<file path="src/rtl/uart_pkg.sv">
// uart_pkg: shared byte width and TX FSM state encodings for the UART buffer
`timescale 1ns/1ps
package uart_pkg;
   localparam int BYTE_W = 8;
   typedef enum logic [1:0] {
      IDLE      = 2'd0,
      START     = 2'd1,
      WAIT_BUSY = 2'd2,
      WAIT_DONE = 2'd3
   } tx_state_t;
endpackage

</file>
<file path="src/rtl/sync_fifo.sv">
// sync_fifo: first-word fall-through FIFO; push while full is accepted only alongside a pop
`timescale 1ns/1ps
module sync_fifo #(
   parameter int WIDTH = 8,
   parameter int DEPTH = 16
) (
   input  logic                     clk,
   input  logic                     reset,
   input  logic                     i_push,
   input  logic [WIDTH-1:0]         i_din,
   input  logic                     i_pop,
   output logic [WIDTH-1:0]         o_dout,
   output logic                     o_full,
   output logic                     o_empty,
   output logic [$clog2(DEPTH):0]   o_count
);
   localparam int AW = $clog2(DEPTH);
   logic [WIDTH-1:0] r_mem [DEPTH];
   logic [AW-1:0]    r_wr_ptr, r_rd_ptr;
   logic [AW:0]      r_count;
   logic             w_push, w_pop;
   assign w_pop   = i_pop & (r_count != '0);
   assign w_push  = i_push & ((r_count != (AW+1)'(DEPTH)) | w_pop);
   assign o_empty = r_count == '0;
   assign o_full  = r_count == (AW+1)'(DEPTH);
   assign o_count = r_count;
   assign o_dout  = o_empty ? '0 : r_mem[r_rd_ptr];
   // storage write; contents need no reset since count gates visibility
   always_ff @(posedge clk)
      if (w_push) r_mem[r_wr_ptr] <= i_din;
   // pointers wrap naturally at power-of-two depth; count tracks occupancy
   always_ff @(posedge clk or posedge reset)
      if (reset) begin
         r_wr_ptr <= '0;
         r_rd_ptr <= '0;
         r_count  <= '0;
      end else begin
         if (w_push) r_wr_ptr <= r_wr_ptr + AW'(1);
         if (w_pop) r_rd_ptr <= r_rd_ptr + AW'(1);
         r_count <= r_count + (AW+1)'(w_push) - (AW+1)'(w_pop);
      end
endmodule

</file>
<file path="src/rtl/uart_io_buffer.sv">
// uart_io_buffer: RX/TX byte FIFOs between the uart and the core's ,/. logic
`timescale 1ns/1ps
module uart_io_buffer
   import uart_pkg::*;
#(
   parameter int DEPTH = 16
) (
   input  logic              clk,
   input  logic              reset,
   input  logic [BYTE_W-1:0] uart_data_rx,
   input  logic              uart_receive_done,
   output logic [BYTE_W-1:0] uart_data_tx,
   output logic              uart_start_transmit,
   input  logic              uart_tx_ready,
   output logic [BYTE_W-1:0] rd_data,
   output logic              rd_valid,
   input  logic              rd_ready,
   input  logic [BYTE_W-1:0] wr_data,
   input  logic              wr_valid,
   output logic              wr_ready,
   output logic              rx_overflow,
   output logic              tx_idle
);
   logic                    r_rx_done_d, r_rx_push;
   logic [BYTE_W-1:0]       r_rx_byte;
   tx_state_t               r_state;
   logic                    w_rx_full, w_rx_empty, w_rd_pop;
   logic [$clog2(DEPTH):0]  w_rx_count, w_tx_count;
   logic                    w_tx_full, w_tx_empty, w_tx_pop, w_tx_push;
   logic [BYTE_W-1:0]       w_tx_head;
   assign w_rd_pop  = rd_ready & (w_rx_count != '0);
   assign rd_valid  = ~w_rx_empty;
   assign wr_ready  = ~w_tx_full;
   assign w_tx_push = wr_valid & ~w_tx_full;
   assign w_tx_pop  = (r_state == IDLE) & ~w_tx_empty & uart_tx_ready;
   assign tx_idle   = (w_tx_count == '0) & (r_state == IDLE) & uart_tx_ready;
   sync_fifo #(.WIDTH(BYTE_W), .DEPTH(DEPTH)) u_rx_fifo (
      .clk(clk), .reset(reset), .i_push(r_rx_push), .i_din(r_rx_byte), .i_pop(w_rd_pop),
      .o_dout(rd_data), .o_full(w_rx_full), .o_empty(w_rx_empty), .o_count(w_rx_count)
   );
   sync_fifo #(.WIDTH(BYTE_W), .DEPTH(DEPTH)) u_tx_fifo (
      .clk(clk), .reset(reset), .i_push(w_tx_push), .i_din(wr_data), .i_pop(w_tx_pop),
      .o_dout(w_tx_head), .o_full(w_tx_full), .o_empty(w_tx_empty), .o_count(w_tx_count)
   );
   // receive_done rising edge becomes a one-cycle registered push; a drop while full sets the sticky flag
   always_ff @(posedge clk or posedge reset)
      if (reset) begin
         r_rx_done_d <= 1'b0;
         r_rx_push   <= 1'b0;
         r_rx_byte   <= '0;
         rx_overflow <= 1'b0;
      end else begin
         r_rx_done_d <= uart_receive_done;
         r_rx_push   <= uart_receive_done & ~r_rx_done_d;
         r_rx_byte   <= uart_data_rx;
         if (r_rx_push & w_rx_full & ~w_rd_pop) rx_overflow <= 1'b1;
      end
   // TX FSM: load a byte, pulse start once, then follow tx_ready low and back high
   always_ff @(posedge clk or posedge reset)
      if (reset) begin
         r_state             <= IDLE;
         uart_data_tx        <= '0;
         uart_start_transmit <= 1'b0;
      end else begin
         case (r_state)
            IDLE:
               if (w_tx_pop) begin
                  uart_data_tx        <= w_tx_head;
                  uart_start_transmit <= 1'b1;
                  r_state             <= START;
               end
            START: begin
               uart_start_transmit <= 1'b0;
               r_state             <= WAIT_BUSY;
            end
            WAIT_BUSY: if (!uart_tx_ready) r_state <= WAIT_DONE;
            WAIT_DONE: if (uart_tx_ready) r_state <= IDLE;
            default:   r_state <= IDLE;
         endcase
      end
endmodule
</file>
<file path="config.mk">
export PLATFORM = ihp-sg13g2
export DESIGN_NAME = uart_io_buffer
export DESIGN_NICKNAME = d
export VERILOG_FILES = /design/src/rtl/uart_pkg.sv /design/src/rtl/sync_fifo.sv /design/src/rtl/uart_io_buffer.sv
export SDC_FILE = /design/constraint.sdc
export NUM_CORES = 1
export LEC_CHECK = 0
export ABC_AREA = 1
export BUFFER_PORTS_ARGS = -buffer_cell sg13g2_buf_2
export CAP_MARGIN = 20
export CORE_UTILIZATION = 55
export CTS_CLUSTER_DIAMETER = 120
export DETAILED_ROUTE_END_ITERATION = 8
export GPL_TIMING_DRIVEN = 0
export PLACE_DENSITY_LB_ADDON = 0.08
export SETUP_SLACK_MARGIN = 0.05
export SYNTH_ARGS = -nofsm -noshare
export SYNTH_HDL_FRONTEND = slang
export SYNTH_SLANG_ARGS = --single-unit
</file>
<file path="constraint.sdc">
create_clock -name clk -period 1.4 [get_ports clk]
set_input_delay 0 -clock clk [delete_from_list [all_inputs] [get_ports clk]]
set_output_delay 0 -clock clk [all_outputs]
set_load 0.01 [all_outputs]
</file>
; ---- Yosys cells after proc, flatten, opt, wreduce, memory -nomap -nowiden
; Memories as Yosys holds them, arrays and structs flattened. A register that Yosys moved wholly into a read port is not among the register bits.
; Cells that the tools add are included.
[totals]
ff_bits = 40
ramBits = 256
inputBits = 22
output_inout_bits = 21
word_cells = 72
mem_count = 2
[memory_table]
columns = memory, words, word_bits, rd, rd_clocked_by_memory_dff, wr, line_no
row1 = u_rx_fifo.r_mem, 16, 8, 1, 0, 1, sync_fifo.sv:18  ; logic [WIDTH-1:0] r_mem [DEPTH];
row2 = u_tx_fifo.r_mem, 16, 8, 1, 1, 1, sync_fifo.sv:18
[classes]
addsub = 8
n_eq_ne = 10
mux = 11
n_bitwise = 20
n_reduce_logical = 9
[op_table]
columns = operator, n
row1 = $add A4 B1 Y4 const B, 4
row2 = $and A1 B1 Y1, 13
row3 = $add A5 B1 Y5, 2
row4 = $eq A5 B5 Y1 const B, 2
row5 = $logic_not A5 Y1, 2
row6 = $ne A5 B5 Y1 const B, 2
row7 = $reduce_bool A5 Y1, 2
row8 = $sub A5 B1 Y5, 2
row9 = $mux W8, 1
row10 = $pmux W2 S4, 1
row11 = $mux W2, 3
row12 = $mux W1, 5
row13 = $not A1 Y1, 5
row14 = $eq A2 B2 Y1 const B, 2
row15 = $ne A2 B2 Y1 const B, 2
row16 = $reduce_and A2 Y1, 2
row17 = $reduce_and A3 Y1, 1
row18 = $eq A2 B1 Y1 const B, 1
row19 = $logic_not A2 Y1, 1
row20 = $ne A2 B1 Y1 const B, 1
row21 = $or A1 B1 Y1, 2
row22 = $pmux W1 S2, 1
row23 = $reduce_bool A2 Y1, 1

; ---- Longest topological paths before layout
[depth]
depth_word = 9
mapped_depth = 11
depth_no_buf = 9

; ---- Hierarchy
; Synthesis repeated with hierarchy kept, for this count alone.
[unflattened]
hier_cells = 1593
hier_area_um2 = 26681.5
[modules_own_cells]
columns = mod, n_inst, cells_each, area_per_inst_um2, seq_area_each_um2
row1 = sync_fifo at u_rx_fifo, 1, 758, 12571.5, 6907.4
row2 = sync_fifo at u_tx_fifo, 1, 756, 12562.4, 6907.4
row3 = uart_io_buffer, 1, 79, 1547.7, 1077.8

; ---- Worst setup path before layout
; Ideal clock, no wire load.
[synth_timing]
path_kind = register to register
start = register u_tx_fifo.r_count[2] (netlist: u_tx_fifo.o_count[2])
end = memory u_tx_fifo.r_mem[8][5]
setup_time_ns = 0.128
arrival_ns = 1.041
required_time_ns = 1.272
setup_slack_ns = 0.230
stages_incl_launch_ff = 12
n_path_buf = 3
period_less_slack_ns = 1.170
path_cell_list = dfrbpq_1 -> nor2_2 -> nand4_1 -> nand2_2 -> buf_8 -> inv_8 -> and3_2 -> buf_8 -> nand2_2 -> buf_8 -> nand2_2 -> o21ai_1
[synth_between]
word_cells_on_any_way = 14
classes_between = eq/ne (2) / mux (2) / bitwise (8) / reduce/logical (2)
[synth_rtl]
columns = item, line_no
row1 = from (decl), sync_fifo.sv:20  ; logic [AW:0] r_count;
row2 = from (signal assigned), sync_fifo.sv:40  ; r_count <= r_count + (AW+1)'(w_push) - (AW+1)'(w_pop);
row3 = $eq A5 B5 Y1, sync_fifo.sv:25  ; assign o_full = r_count == (AW+1)'(DEPTH);
row4 = $not A1 Y1, --
row5 = net wr_ready, uart_io_buffer.sv:20  ; output logic wr_ready,
row6 = $and A1 B1 Y1, uart_io_buffer.sv:34  ; assign w_tx_push = wr_valid & ~w_tx_full;
row7 = $and A1 B1 Y1, sync_fifo.sv:23  ; assign w_push = i_push & ((r_count != (AW+1)'(DEPTH)) | w_pop);
row8 = $mux W1, sync_fifo.sv:30  ; if (w_push) r_mem[r_wr_ptr] <= i_din;
row9 = $mux W1 (not written as such), sync_fifo.sv:30
row10 = to (decl), sync_fifo.sv:18
; The timed path passes the listed nets, and every way through them passes these cells.

; ---- Final worst setup path
[layout_timing]
start = register u_rx_fifo.r_rd_ptr[0]
end = output rd_data[1]
[layout_between]
elab_chain_cells = 2
[layout_rtl]
columns = item, line_no
row1 = from (decl), sync_fifo.sv:19  ; logic [AW-1:0] r_wr_ptr, r_rd_ptr;
row2 = from (signal assigned), sync_fifo.sv:39  ; if (w_pop) r_rd_ptr <= r_rd_ptr + AW'(1);
row3 = $mem_v2 Z16 W8, --
row4 = $mux W8, sync_fifo.sv:27  ; assign o_dout = o_empty ? '0 : r_mem[r_rd_ptr];
row5 = to (decl), uart_io_buffer.sv:15  ; output logic [BYTE_W-1:0] rd_data,
; Every way passes these cells.

==> run metrics <==
reg2reg path depth 14; # rows 57; P per Cell Area 1101 nW/µm²; end of the critical path rd_data[1]; ys flop type dfrbpq_1; CTS tree done; RSZ-0062 raised after global routing yes; CP required 1.40 ns; via count 13420; CP Launch Type flip-flop; number of antenna-violating nets in the routed design 0; critical path peak fanout 8; fin util 73.89%; TAP cells 0; HPWL after detailed placement 45.70 mm; top post-synthesis cells by area dfrbpq_1 (57%), o21ai_1 (8.9%), nand2_1 (8.6%); drt total wl 64.65 mm; f_max 679.5 MHz; Worst VDD drop 17.06 mV; Layout Area Growth over Synthesis 32.06%; Tot GR Track Use 12.59%; max_slew headroom ~87%; Synth cell types 33; Synth area leader dfrbpq_1; top cells by instance count after synthesis nand2_1 (312), dfrbpq_1 (304), o21ai_1 (258), nand3_1 (158), nand2b_1 (96); vias in the first global route 12580; violated checks negative setup slack; DR iter-0 viols 1135; Arr. time, crit path 1.47 ns; Tmin final 1.472 ns; share of cells above drive strength 1 between 15 and 20%; Leak 1053 nW; largest net degree at the start of global routing 9; final worst slack -0.07161 ns; reg2reg end rx_overflow; clk sink count slightly above 300; vias per cell 6.184; post-route Metal2 wirelength around 33 mm; Slew @ Worst Pin 0.3158 ns; final hold violations 0; Seq/Total Area, Yosys a little under three fifths; Metal4 Wirelength 6.436 mm; final setup violation count 8; Avg Cell Area, Syn 16.63 µm²; Sw Ratio approximately 28%; Initial Util 55.95%; mapped cell area about 26000 µm²; Die Wd between 200 and 300 µm; Final Max Tran Viols 0; Layout Nets between 2000 and 2500; post-route DRC violation count 0; logic gate share of total power 32.8%; DR pass1 iterations 5; Metal3 WL post-DR about 25 mm; worst-skew pair later-pin latency 0.31 ns; # diodes 0; initial antenna violation count 0; fill count about 2000; internal power 27.61 mW; first-pass GRT wire length 92.52 mm; Setup CP Type flip-flop to primary output; H-tree depth 3; pins over their fanout limit 0; I/O Pins 43; Crit. End Element primary output; clock root cell buf_8; CTS clk-pin slew, worst paths 0.03 ns; top-count cell post-synth nand2_1; r2r startpoint u_rx_fifo.o_count[3]; Synth top area share between 50% and 60%; Core ar. 46950 µm²; CTS max path bufs 3; CTS Buf Count 47; die extent in y 253.5 µm; WHS 0.1539 ns; #FFs+latches synth 304; sequential power share ~49%; Synth Instances approximately 1600; Setup crit start u_rx_fifo.r_rd_ptr[0]; Fin Clk Skew 0.01125 ns; GR Overflow Total 0; HP Start uart_data_rx[3]; Wirelength per Cell 29.79 µm; status finished, violations left; max_cap viols 0; NetSw 10.58 mW; Clock power frac 18.7%; IO Port Bufs 41; final worst-path cycle share 105.1%; synth warn 1; gpl congestion 0.5002; r2r setup slk about 0.010 ns; Worst Hold Class input port to flip-flop; die footprint 64290 µm²
## layout make-up
| type | count | area [µm²] | share of cell area (%) |
|---|---|---|---|
| plain buffers | 120 | 1923 | 5.544 |
| clock buffers | 49 | 2027 | 5.842 |
| inverters | 79 | 511.7 | 1.475 |
| multi-input cells | 1076 | 9587 | 27.64 |
| flip-flops and latches | 304 | 14910 | 42.98 |
| tie cells | 256 | 1858 | 5.356 |
| repair buffers | 286 | 3876 | 11.17 |
## metrics by stage
step	std cells	setup slack, ns	total power [mW]	TNS, ns	instance area, µm²
after global routing	2170	-0.1723	39.72	-1.840	34690
after floorplan	1835	0.2304	24.37	0	28120
after CTS	2091	-0.08961	36.52	-0.3293	32950
after detailed placement	1975	-0.4945	27.93	-31.63	29210
after global placement	1876	-0.2645	27.13	-11.20	28490
final	2170	-0.07161	38.20	-0.2360	34690
## worst min-delay path by stage
stage,to,slack (ns),cells past startpoint
2_1_floorplan,r_rx_byte[0],0.03,0
3_3_place_gp,r_rx_byte[6],0.09,1
3_5_place_dp,r_rx_byte[4],0.09,1
4_1_cts,r_rx_byte[4],0.13,2
5_1_grt,r_rx_byte[3],0.13,2
6_report,r_rx_byte[3],0.15,2
## layer usage
metal,global-route usage (%),vias to the layer above,share of wire (%)
Metal5,0,-,0.15
Metal4,1.219,8,10
Metal3,17.56,761,39
Metal2,33.44,6196,51
Metal1,-,6454,-
## power groups by stage
stage                     registers [mW]  clock network [mW]  logic [mW]
after floorplan                     18.2                   0        6.21
final                               18.5                7.16        12.5
after CTS                           18.5                7.14        10.9
after detailed placement            18.5                   0        9.39
after global placement              18.5                   0        8.68
after global routing                18.7                7.45        13.5
## registers in the layout, summed over array words and instances (netlist names), 2 cells and up
name / count
r_rx_byte: 8
r_state: 2
u_rx_fifo.o_count: 5
u_rx_fifo.r_mem: 128
u_rx_fifo.r_rd_ptr: 4
u_rx_fifo.r_wr_ptr: 4
u_tx_fifo.o_count: 5
u_tx_fifo.r_mem: 128
u_tx_fifo.r_rd_ptr: 4
u_tx_fifo.r_wr_ptr: 4
uart_data_tx: 8
## what timing repair did
| item | CTS | global route |
|---|---|---|
| endpoints found under the setup margin | 236 | 211 |
| hold endpoints to repair | 41 | 0 |
| hold buffers | 20 | 0 |
| gates resized for setup | 196 | 153 |
| setup buffers | 47 | 84 |
| pin swaps | 57 | 66 |
## logic make-up (layout without fill, tap and decap cells)
group           Yosys count  after routing  synth area share (%)
simple gates            680            680                 21.50
buf+inv                 199            534                 7.432
flops                   304            304                 56.69
other cells               1            256               0.02763
compound gates          378            378                 13.35
xor+xnor                 18             18                0.9946
## critical path, stage by stage, from the launching register on
cell and delay (ns):
dfrbpq_2 0.20, buf_8 0.08, buf_16 0.08, buf_16 0.07, buf_16 0.07, nand2b_1 0.05, nand3_1 0.14, nand3_1 0.08
nand3b_1 0.15, a21oi_1 0.12, buf_2 0.11
## cells in the final DEF (no fill, tap or decap), types with 4 or more instances in the layout
master / n
nand2_1: 303
dfrbpq_1: 295
o21ai_1: 258
tiehi: 256
nand3_1: 158
buf_1: 153
nand2b_1: 96
buf_2: 83
buf_8: 75
a21oi_1: 75
inv_1: 67
buf_16: 67
buf_4: 57
nor2_1: 38
nand2_2: 35
a22oi_1: 20
dlygate4sd3_1: 20
a21oi_2: 18
xnor2_1: 14
nor2_2: 11
nand4_1: 9
dfrbpq_2: 9
nor2b_1: 8
inv_2: 6
nor3_1: 6
a21o_1: 4
xor2_1: 4
No activity file was read; power rests on OpenSTA's default activity.
